### config.mk
export PLATFORM = ihp-sg13g2
export DESIGN_NAME = pulse_level_arbiter_flat
export DESIGN_NICKNAME = d
export VERILOG_FILES = /design/src/rtl/pulse_level_arbiter_pkg.sv /design/src/rtl/pulse_level_arbiter_if.sv /design/src/rtl/pla_req_latch.sv /design/src/rtl/pulse_level_arbiter.sv /design/src/flat_wrapper.sv
export SDC_FILE = /design/constraint.sdc
export NUM_CORES = 1
export LEC_CHECK = 0
export BUFFER_PORTS_ARGS = -buffer_cell sg13g2_buf_2
export CAP_MARGIN = 5
export CORE_AREA = 18 18 81 84
export DETAILED_ROUTE_END_ITERATION = 7
export DIE_AREA = 0 0 99 102
export GPL_ROUTABILITY_DRIVEN = 1
export PLACE_DENSITY = 0.67
export SETUP_SLACK_MARGIN = 0.15
export SYNTH_ARGS = -nofsm -noshare
export SYNTH_HDL_FRONTEND = slang
export SYNTH_SLANG_ARGS = --single-unit
### constraint.sdc
create_clock -name clk -period 1.85 [get_ports clk]
set_clock_uncertainty 0.1 [all_clocks]
set_input_delay 0.0925 -clock clk [delete_from_list [all_inputs] [get_ports clk]]
set_output_delay 0.0925 -clock clk [all_outputs]
set_load 0.02 [all_outputs]
### src/rtl/pulse_level_arbiter_pkg.sv
// Shared types and limits for the pulse-to-level round-robin arbiter.
package pulse_level_arbiter_pkg;

   localparam int unsigned MAX_N = 16;

   typedef enum logic [0:0] {
      IDLE  = 1'b0,
      GRANT = 1'b1
   } state_t;

endpackage

### src/rtl/pulse_level_arbiter_if.sv
// Requester pulse inputs and arbitration level outputs, bundled for the arbiter port.
interface pulse_level_arbiter_if #(
   parameter int unsigned N = 4
);
   localparam int unsigned IDW = $clog2(N);

   logic [N-1:0]   start;
   logic [N-1:0]   stop;
   logic [N-1:0]   pend;
   logic [N-1:0]   gnt;
   logic           owner_valid;
   logic [IDW-1:0] owner_id;
   logic           timeout;

   modport master (
      output start, stop,
      input  pend, gnt, owner_valid, owner_id, timeout
   );

   modport slave (
      input  start, stop,
      output pend, gnt, owner_valid, owner_id, timeout
   );

endinterface

### src/rtl/pla_req_latch.sv
// One pending-request bit: start sets it, stop clears it, force_clr wins over both.
module pla_req_latch (
   input  logic clk,
   input  logic rst,
   input  logic start,
   input  logic stop,
   input  logic force_clr,
   output logic pend
);

   // A start on a held request is ignored, so start+stop together toggles the bit.
   always_ff @(posedge clk or posedge rst) begin
      if (rst) begin
         pend <= 1'b0;
      end else if (force_clr) begin
         pend <= 1'b0;
      end else if (!pend && start) begin
         pend <= 1'b1;
      end else if (pend && stop) begin
         pend <= 1'b0;
      end
   end

endmodule

### src/rtl/pulse_level_arbiter.sv
// Round-robin arbiter turning per-requester start/stop pulses into a held one-hot grant.
// Define PULSE_LEVEL_ARBITER_TIMEOUT_EN to force release after MAX_HOLD grant cycles.
module pulse_level_arbiter #(
   parameter int unsigned N        = 4,
   parameter int unsigned MAX_HOLD = 16
) (
   input logic                  clk,
   input logic                  rst,
   pulse_level_arbiter_if.slave bus
);
   import pulse_level_arbiter_pkg::*;

   localparam int unsigned IDW = $clog2(N);

   if (N < 2 || N > MAX_N || MAX_HOLD < 2) begin : g_bad_cfg
      $error("pulse_level_arbiter: N must be 2..16 and MAX_HOLD >= 2");
   end

   state_t         state, state_nx;
   logic [N-1:0]   pend;
   logic [N-1:0]   gnt, gnt_nx;
   logic [N-1:0]   force_clr;
   logic           owner_valid, owner_valid_nx;
   logic [IDW-1:0] owner_id, owner_id_nx;
   logic [IDW-1:0] rr_ptr, rr_ptr_nx;
   logic [IDW-1:0] pick;
   logic           owner_stop;
   logic           expired;

`ifdef PULSE_LEVEL_ARBITER_TIMEOUT_EN
   localparam int unsigned HCW = $clog2(MAX_HOLD + 1);
   logic [HCW-1:0] hold_cnt, hold_cnt_nx;
   logic           timeout, timeout_nx;
   assign expired = (hold_cnt == HCW'(MAX_HOLD));
`else
   assign expired = 1'b0;
`endif

   for (genvar i = 0; i < N; i++) begin : g_req
      pla_req_latch u_latch (
         .clk       (clk),
         .rst       (rst),
         .start     (bus.start[i]),
         .stop      (bus.stop[i]),
         .force_clr (force_clr[i]),
         .pend      (pend[i])
      );
   end

   // First pending index after ptr, wrapping; the last owner is searched last.
   function automatic logic [IDW-1:0] rr_pick(input logic [N-1:0] req, input logic [IDW-1:0] ptr);
      int idx;
      rr_pick = ptr;
      for (int k = int'(N); k >= 1; k--) begin
         idx = (int'(ptr) + k) % int'(N);
         if (req[idx]) rr_pick = IDW'(idx);
      end
   endfunction

   assign owner_stop = bus.stop[owner_id];

   always_comb begin
      state_nx       = state;
      gnt_nx         = gnt;
      owner_valid_nx = owner_valid;
      owner_id_nx    = owner_id;
      rr_ptr_nx      = rr_ptr;
      force_clr      = '0;
      pick           = rr_pick(pend, rr_ptr);
`ifdef PULSE_LEVEL_ARBITER_TIMEOUT_EN
      hold_cnt_nx    = hold_cnt;
      timeout_nx     = 1'b0;
`endif
      unique case (state)
         IDLE: begin
            if (|pend) begin
               state_nx       = GRANT;
               gnt_nx         = '0;
               gnt_nx[pick]   = 1'b1;
               owner_valid_nx = 1'b1;
               owner_id_nx    = pick;
               rr_ptr_nx      = pick;
`ifdef PULSE_LEVEL_ARBITER_TIMEOUT_EN
               hold_cnt_nx    = HCW'(1);
`endif
            end
         end
         GRANT: begin
            if (owner_stop || expired) begin
               state_nx       = IDLE;
               gnt_nx         = '0;
               owner_valid_nx = 1'b0;
               owner_id_nx    = '0;
`ifdef PULSE_LEVEL_ARBITER_TIMEOUT_EN
               hold_cnt_nx    = '0;
               // A stop in the expiry cycle is a normal release, not a timeout.
               if (!owner_stop) begin
                  force_clr[owner_id] = 1'b1;
                  timeout_nx          = 1'b1;
               end
`endif
            end
`ifdef PULSE_LEVEL_ARBITER_TIMEOUT_EN
            else begin
               hold_cnt_nx = hold_cnt + HCW'(1);
            end
`endif
         end
         default: state_nx = IDLE;
      endcase
   end

   always_ff @(posedge clk or posedge rst) begin
      if (rst) begin
         state       <= IDLE;
         gnt         <= '0;
         owner_valid <= 1'b0;
         owner_id    <= '0;
         rr_ptr      <= IDW'(N - 1);
      end else begin
         state       <= state_nx;
         gnt         <= gnt_nx;
         owner_valid <= owner_valid_nx;
         owner_id    <= owner_id_nx;
         rr_ptr      <= rr_ptr_nx;
      end
   end

`ifdef PULSE_LEVEL_ARBITER_TIMEOUT_EN
   always_ff @(posedge clk or posedge rst) begin
      if (rst) begin
         hold_cnt <= '0;
         timeout  <= 1'b0;
      end else begin
         hold_cnt <= hold_cnt_nx;
         timeout  <= timeout_nx;
      end
   end

   assign bus.timeout = timeout;
`else
   assign bus.timeout = 1'b0;
`endif

   assign bus.pend        = pend;
   assign bus.gnt         = gnt;
   assign bus.owner_valid = owner_valid;
   assign bus.owner_id    = owner_id;

endmodule

### src/flat_wrapper.sv
// flat-port wrapper written by rule: the top's interface ports become plain ports
module pulse_level_arbiter_flat import pulse_level_arbiter_pkg::*;
#(
   parameter int unsigned N        = 4,
   parameter int unsigned MAX_HOLD = 16
)
  (clk, rst, bus_start, bus_stop, bus_pend, bus_gnt, bus_owner_valid, bus_owner_id, bus_timeout);
  pulse_level_arbiter_if #(.N(N)) bus_i ();
  input logic clk;
  input logic rst;
  input wire logic [$bits(bus_i.start)-1:0] bus_start;
  input wire logic [$bits(bus_i.stop)-1:0] bus_stop;
  output wire logic [$bits(bus_i.pend)-1:0] bus_pend;
  output wire logic [$bits(bus_i.gnt)-1:0] bus_gnt;
  output wire logic [$bits(bus_i.owner_valid)-1:0] bus_owner_valid;
  output wire logic [$bits(bus_i.owner_id)-1:0] bus_owner_id;
  output wire logic [$bits(bus_i.timeout)-1:0] bus_timeout;
  assign bus_i.start = bus_start;
  assign bus_i.stop = bus_stop;
  assign bus_pend = bus_i.pend;
  assign bus_gnt = bus_i.gnt;
  assign bus_owner_valid = bus_i.owner_valid;
  assign bus_owner_id = bus_i.owner_id;
  assign bus_timeout = bus_i.timeout;
  pulse_level_arbiter #(.N(N), .MAX_HOLD(MAX_HOLD)) u_core (.clk(clk), .rst(rst), .bus(bus_i));
endmodule
==> run metrics, run 1 <==
Placed Cells 89; cells after synthesis 74; mean routed wirelength per cell 25.6 um; gr ovfl total 0; die height slightly above 100 um; CP Class flop to flop; period utilization 64.3%; Syn Area/Cell 17.9 um2; post-synthesis net count 84; CTS tree built; Slew Viols, Final 0; fin crit period 1.19 ns; total wire length 2400 um; Worst EP required 1.79 ns; synth top area cells dfrbpq_1, nand2_1, nand3_1, o21ai_1, mux2_1; H-tree levels 1; CP Capture Point u_core.bus.gnt[2]; initial antenna violation count 0; Crit. End Element flop; area grow syn2layout 11.3%; RR Startpoint u_core.g_req[3].u_latch.pend; fin worst setup slack 0.661 ns; tapcells inserted 0; DIE WIDTH between 90 and 100 um; max-cap violation count 0; worst-skew pair later-pin latency 0.17 ns; post-synth top area cell dfrbpq_1; Ys Warns 1; Netlist cell types 22; Core Area between 4000 and 5000 um2; launching element type of the critical path flop; Reg2Reg Depth 5; drt initial violations 31; Port Buf Inserts 20; largest net degree at the start of global routing 9; vias post-DR between 500 and 600; drt pass-1 iters 4; part of the Yosys area used for sequential elements 51.6%; share of layout cells above drive strength 1 26.6%; Top Ports 22; RD Place Congestion 0.473; Clock transition at path regs 0.07 ns; pins over their fanout limit 0; #FFs+latches synth 14; peak supply drop 0.00395 V; crit-path max cell delay 0.28 ns; vias in the first global route 590; first-pass GRT wire length 3770 um; final setup fails 0; TNS Setup 0 ns; slowest CP cell dfrbpq_1; clock tree sinks 14; outcome finished, final reports clean; Critical path origin u_core.g_req[3].u_latch.pend; static leakage roughly 160 nW; final hold vios 0; fmax 841 MHz; pwr dens 675 nW/um2; Tot Pwr 998 uW; Hold Crit Class input pin to flop; commonest non-fill, non-tap cell in the layout buf_2; Die ar. 10100 um2; CTS max path bufs 2; Routed Antenna Nets 0; most frequent cells in the layout buf_2, dfrbpq_1, nand2_1; CP max FO 8; reg-to-reg setup timing slack 0.66 ns; Slew headroom between 90 and 100%; clock root buffer buf_2; HPWL after DPL 1940 um; # rows 17; Post-Synthesis Cell Area between 1000 and 1500 um2; final std cells w/o fill between 90 and 100; setup slack at placement 0.697 ns; TritonCTS Buffers 3; DRC 0; worst r2r dst u_core.bus.gnt[2]; top-area cell type share of the netlist area 51.6%; number of inserted diodes 0; Worst EP arrival around 1.1 ns; gr usage total under 10%; crit-path cells nor4_2, or2_1, buf_1, nand3b_1, o21ai_1; Starting Density 33.1%; worst slew pin tran ~0.23 ns; hold slack 0.0195 ns; post-DR vias/cell 5.98; Post CTS Setup Buffer Count 0; Nets about 110; unrepaired setup endpoints after global routing no
flip-flops by register name (all words and copies together), names as in the netlist:
| signal | count |
|---|---|
| u_core.bus.gnt | 4 |
| u_core.bus.owner_id | 2 |
| u_core.bus.owner_valid | 1 |
| u_core.g_req.u_latch.pend | 4 |
| u_core.rr_ptr | 2 |
| u_core.state | 1 |
worst max-delay path: cells and delay by family, from the launching register on:
family	cells	cell delay, ns
DFF	1	0.28
AOI/OAI and AO/OA	1	0.12
and+or+nand+nor	3	0.40
buffers and inverters	1	0.15
metal layers:
metal,wire (um),vias up,global-route usage [%]
Metal1,-,295,-
Metal2,1520,260,10.0
Metal3,864,7,4.65
Metal4,16,0,0
Metal5,0,-,0
report_power, final:
group,switching (mW),total (mW),internal [mW]
logic,0.176,0.316,0.140
registers,0.0581,0.595,0.537
clock network,0.0531,0.0858,0.0325
cells in the mapped netlist:
| cell | number |
|---|---|
| buf_16 | 1 |
| mux4_1 | 1 |
| buf_8 | 1 |
| a21o_1 | 2 |
| nand2_1 | 9 |
| inv_1 | 7 |
| and2_1 | 1 |
| mux2_1 | 3 |
| and3_1 | 1 |
| nand3b_1 | 2 |
| o21ai_1 | 7 |
| nor2_1 | 1 |
| nand2b_1 | 3 |
| or2_1 | 2 |
| buf_1 | 5 |
| nor4_2 | 1 |
| a22oi_1 | 2 |
| tielo | 1 |
| dfrbpq_1 | 14 |
| nor2b_1 | 2 |
| nand3_1 | 7 |
| mux2_2 | 1 |
worst min path at each step:
stage,start,endpoint,slack (ns),cells after the start
floorplan,bus_start[0],u_core.g_req[0].u_latch.pend,0.12,1
global placement,u_core.bus.owner_valid,u_core.bus.owner_valid,0.18,2
detailed placement,bus_start[1],u_core.g_req[1].u_latch.pend,0.19,2
CTS,bus_start[1],u_core.g_req[1].u_latch.pend,0.0008,2
global route,bus_start[0],u_core.g_req[0].u_latch.pend,0.01,2
finish,bus_start[0],u_core.g_req[0].u_latch.pend,0.02,2
per-stage QoR:
| step | instance area [um2] | utilization (%) |
|---|---|---|
| 2_1_floorplan | 1330 | - |
| 3_3_place_gp | 1420 | 35.4 |
| 3_5_place_dp | 1420 | 35.4 |
| 4_1_cts | 1450 | 36.1 |
| 5_1_grt | 1480 | 36.9 |
| 6_report | 1480 | 36.9 |
area by class of cell:
| class | count | area [um2] |
|---|---|---|
| tie cells | 1 | 7.26 |
| fillers | 262 | 2530 |
| multi-input cells | 45 | 492 |
| flip-flops and latches | 14 | 686 |
| inverters | 7 | 38.1 |
| clock buffers | 3 | 27.2 |
| repair buffers | 24 | 229 |
what timing repair did:
| item | 4_1_cts | 5_1_grt |
|---|---|---|
| resized for setup | 0 | 0 |
| hold buffers | 0 | 2 |
| hold endpoints to repair | 0 | 2 |
cells by family after synthesis:
logic type | after synthesis | synth area share, %
compound gates | 11 | 8.33
other cells | 1 | 0.546
simple gates | 29 | 20.2
mux | 5 | 8.47
buf+inv | 14 | 10.8
flops | 14 | 51.6
Power figures use the tool's default switching activity.
==> run 2: changes to the inputs <==
==> constraint.sdc (replaced) <==
create_clock -name clk -period 1.1 [get_ports clk]
set_clock_uncertainty 0.1 [all_clocks]
set_input_delay 0.055 -clock clk [delete_from_list [all_inputs] [get_ports clk]]
set_output_delay 0.055 -clock clk [all_outputs]
set_load 0.02 [all_outputs]
==> run metrics, run 2 (same netlist as run 1, synthesis figures left out) <==
outcome finished, final reports clean; number of inserted diodes 0; pins over their fanout limit 0; Critical path origin u_core.g_req[0].u_latch.pend; peak supply drop slightly below 0.006 V; DIE WIDTH 99 um; crit-path cells nor4_2, or2_1, buf_8, buf_1, nand3_1, o21ai_1; total wire length roughly 3000 um; internal power around 1.3 mW; most frequent cells in the layout buf_2, buf_1; WL Metal3 slightly above 1000 um; area grow syn2layout 32.0%; Nets 131; crit-path max cell delay 0.22 ns; vias in the first global route 664; commonest non-fill, non-tap cell in the layout buf_2; Slew headroom 92.6%; drt initial violations 56; static leakage 151 nW; vias post-DR a little under 700; initial antenna violation count 0; TritonCTS Buffers 3; final std cells w/o fill 120; CTS max path bufs 2; sw power 563 uW; pwr dens 1090 nW/um2; FF/Latch Area 699 um2; clock tree sinks 14; clock root buffer buf_2; gr ovfl total 0; final hold vios 0; CP max FO 6; share of layout cells above drive strength 1 32.5%; DRC 0; Clock transition at path regs approximately 0.080 ns; area of the multi-input gates 499 um2; Hold Crit Class input pin to flop; Starting Density 33.1%; Largest regs u_core.bus.gnt (4), u_core.g_req.u_latch.pend (4); Metal3 GRT Util 5.54%; Routed Antenna Nets 0; Worst EP arrival around 1.0 ns; Core Area 4010 um2; max-cap violation count 0; Metal2 Wirelength 1810 um; slowest CP cell dfrbpq_2; final setup fails 0; Placed Cells 90; final non-filler cell area 1750 um2; worst slew pin tran 0.185 ns; reg-to-reg setup timing slack around 0.028 ns; period utilization 97.5%; die height 102 um; launching element type of the critical path flop; largest net degree at the start of global routing 9; Slew Viols, Final 0; tapcells inserted 0; fin crit period 1.07 ns; Top Ports 22; drt pass-1 iters 4; CP Capture Point u_core.bus.gnt[2]; dpl cell area 1440 um2; # rows 17; power share of the combinational group 38.3%; RD Place Congestion 0.470; fmax 933 MHz; Port Buf Inserts 20; Die ar. 10100 um2; Metal4 Usage GRT 0.282%; TNS Setup 0 ns; Flop pwr share 53.0%; gr busiest metal Metal2; Metal2 Use GR 11.9%; mean routed wirelength per cell 25.0 um; Fill cells between 200 and 300; RR Startpoint u_core.g_req[0].u_latch.pend; first-pass GRT wire length 4530 um; post-DR vias/cell ~5.6; clock share of power 8.7%; unrepaired setup endpoints after global routing yes; Crit. End Element flop; HPWL after DPL 1930 um; gr usage total 4.26%; worst r2r dst u_core.bus.gnt[2]; H-tree levels 1; CP Class flop to flop; worst-skew pair later-pin latency 0.17 ns; Sw Ratio 29.6%; Reg2Reg Depth 6; CTS tree built; Worst EP required 1.04 ns; DR WL Metal4 149 um
run 2: layout make-up:
cell class,count,share of cell area (%)
Timing Repair Buffer,49,27.1
Inverter,7,2.17
Clock buffer,4,1.97
Sequential cell,14,39.9
Tie cell,1,0.414
Multi-Input combinational cell,45,28.5
run 2: metal layers:
layer   vias up  share of wire (%)
Metal1      347                  -
Metal2      306                 60
Metal3       21                 35
Metal4        0                5.0
Metal5        -                  0
run 2: worst min-delay path by stage:
stage,start,endpoint,cells past startpoint,slack (ns)
after floorplan,bus_start[0],u_core.g_req[0].u_latch.pend,1,0.09
after global placement,bus_start[1],u_core.g_req[1].u_latch.pend,2,0.15
after detailed placement,bus_start[0],u_core.g_req[0].u_latch.pend,2,0.15
after CTS,bus_stop[2],u_core.g_req[2].u_latch.pend,3,0.004
after global routing,bus_stop[3],u_core.g_req[3].u_latch.pend,3,0.03
final,bus_stop[3],u_core.g_req[3].u_latch.pend,3,0.04
run 2: critical path: cells and delay by family (launching register included):
| kind | cells | cell delay [ns] |
|---|---|---|
| AOI/OAI and AO/OA | 1 | 0.07 |
| and+or+nand+nor | 3 | 0.38 |
| buffers and inverters | 2 | 0.18 |
| DFF | 1 | 0.22 |
run 2: through the flow:
step / utilization [%] / hold slack [ns] / power (mW) / setup slack (ns)
after floorplan: - / 0.0863 / 1.47 / 0.177
after global placement: 35.8 / 0.147 / 1.55 / 0.0462
after detailed placement: 35.8 / 0.148 / 1.56 / 0.0590
after CTS: 42.1 / 0.00388 / 1.83 / 0.104
after global routing: 43.7 / 0.0289 / 2.01 / -0.0516
final: 43.7 / 0.0362 / 1.90 / 0.0277
run 2: repair_timing:
| item | 4_1_cts | 5_1_grt |
|---|---|---|
| endpoints found under the hold margin | 4 | 0 |
| setup buffers | 12 | 8 |
| hold buffers | 6 | 0 |
| pin swaps | 7 | 10 |
| gates resized for setup | 11 | 2 |
| setup endpoints to repair | 9 | 10 |
run 2: power groups by stage:
stage,Combinational (mW),Clock [mW],Sequential (mW)
finish,0.728,0.166,1.01
global route,0.804,0.185,1.02
global placement,0.536,0,1.01
CTS,0.645,0.171,1.01
detailed placement,0.540,0,1.02
floorplan,0.434,0,1.04
==> run 3: changes to the inputs <==
==> constraint.sdc (replaced) <==
create_clock -name clk -period 1.3 [get_ports clk]
set_clock_uncertainty 0.1 [all_clocks]
set_input_delay 0.065 -clock clk [delete_from_list [all_inputs] [get_ports clk]]
set_output_delay 0.065 -clock clk [all_outputs]
set_load 0.02 [all_outputs]
==> run metrics, run 3 (same netlist as run 1, synthesis figures left out) <==
WHS Path Cells 3; Nets 110; Crit. End Element flop; DRC 0; Slew headroom 92.5%; Hold Crit Class input pin to flop; H-tree levels 1; hold path start bus_stop[1]; area grow syn2layout 16.1%; reg-to-reg setup timing slack 0.24 ns; pins over their fanout limit 0; clock root buffer buf_2; pwr dens 935 nW/um2; RD Place Congestion 0.473; Hold EP u_core.g_req[1].u_latch.pend; number of inserted diodes 0; Starting Density 33.1%; final setup fails 0; mean routed wirelength per cell about 25 um; worst r2r dst u_core.bus.owner_id[1]; total wire length 2430 um; final hold vios 0; max-cap violation count 0; die height 102 um; static leakage 163 nW; share of layout cells above drive strength 1 29.6%; tapcells inserted 0; clock tree sinks 14; gr ovfl total 0; # rows 17; DIE WIDTH 99 um; Largest regs u_core.bus.gnt (4), u_core.g_req.u_latch.pend (4); Critical path origin bus_stop[2]; Worst EP arrival ~1.0 ns; TritonCTS Buffers 3; Core Area 4010 um2; CP Class input pin to flop; worst-skew pair later-pin latency between 0.15 and 0.2 ns; Port Buf Inserts 20; peak supply drop between 0.004 and 0.005 V; Die ar. 10100 um2; most frequent cells in the layout buf_2, dfrbpq_1, nand2_1; vias post-DR ~580; HPWL after DPL 1800 um; drt pass-1 iters 4; drt initial violations 35; CP max FO 7; period utilization 82.9%; Placed Cells 89; Reg2Reg Depth 5; initial antenna violation count 0; commonest non-fill, non-tap cell in the layout buf_2; outcome finished, final reports clean; CTS max path bufs 2; post-DR vias/cell 5.88; TNS Setup 0 ns; fin crit period 1.08 ns; Top Ports 22; vias in the first global route 600; CTS tree built; largest net degree at the start of global routing 9; RR Startpoint u_core.g_req[3].u_latch.pend; Routed Antenna Nets 0; Worst EP required 1.24 ns; final std cells w/o fill 98; Fill cells 256; Tot Pwr 1.44 mW; fmax between 900 and 1000 MHz; gr usage total under 10%; launching element type of the critical path input pin; Slew Viols, Final 0; Clock transition at path regs 0.07 ns; first-pass GRT wire length about 3800 um; worst slew pin tran between 0.15 and 0.2 ns; unrepaired setup endpoints after global routing no
## run 3: layout make-up
type	count	area, um2	area share (%)
timing repair buffer	28	288	18.7
tie	1	7.26	0.471
clock buffer	3	27.2	1.76
multi-input combinational	45	494	32.0
sequential	14	688	44.6
inverter	7	38.1	2.47
## run 3: layer usage
metal	vias to the layer above	GRT usage, %	routed length (um)
Metal4	0	0	18
Metal2	266	9.69	1460
Metal1	304	-	-
Metal3	6	4.94	943
Metal5	-	0	0
## run 3: worst max-delay path, stage by stage
cell and delay (ns):
dlygate4sd3_1 0.36, buf_2 0.08, mux4_1 0.20, nand2_1 0.13, nand3_1 0.13, o21ai_1 0.06
## run 3: through the flow
stage | worst slack [ns] | util (%) | area [um2] | hold slack [ns]
2_1_floorplan | 0.323 | - | 1330 | 0.0963
4_1_cts | 0.165 | 37.7 | 1510 | 0.00806
3_3_place_gp | 0.224 | 35.4 | 1420 | 0.160
5_1_grt | 0.153 | 38.5 | 1540 | 0.0101
6_report | 0.222 | 38.5 | 1540 | 0.0138
3_5_place_dp | 0.199 | 35.4 | 1420 | 0.161
## run 3: how the worst max path moves through the flow
stage / to / slack, ns / cells past startpoint
after floorplan: u_core.bus.gnt[2] / 0.32 / 4
after global placement: u_core.bus.gnt[3] / 0.22 / 5
after detailed placement: u_core.bus.owner_id[0] / 0.20 / 5
after CTS: u_core.bus.owner_id[0] / 0.17 / 5
after global routing: u_core.bus.gnt[3] / 0.15 / 5
final: u_core.bus.gnt[0] / 0.22 / 6
## run 3: what timing repair did
action                                 CTS  global route
setup buffers                            0             1
setup endpoints to repair                0             5
hold buffers                             4             1
gates resized for setup                  0             3
endpoints found under the hold margin    4             1
## run 3: power by group
| part | total, mW | internal (mW) | switching, mW |
|---|---|---|---|
| clock | 0.121 | 0.0463 | 0.0750 |
| sequential | 0.845 | 0.766 | 0.0795 |
| combinational | 0.475 | 0.215 | 0.260 |
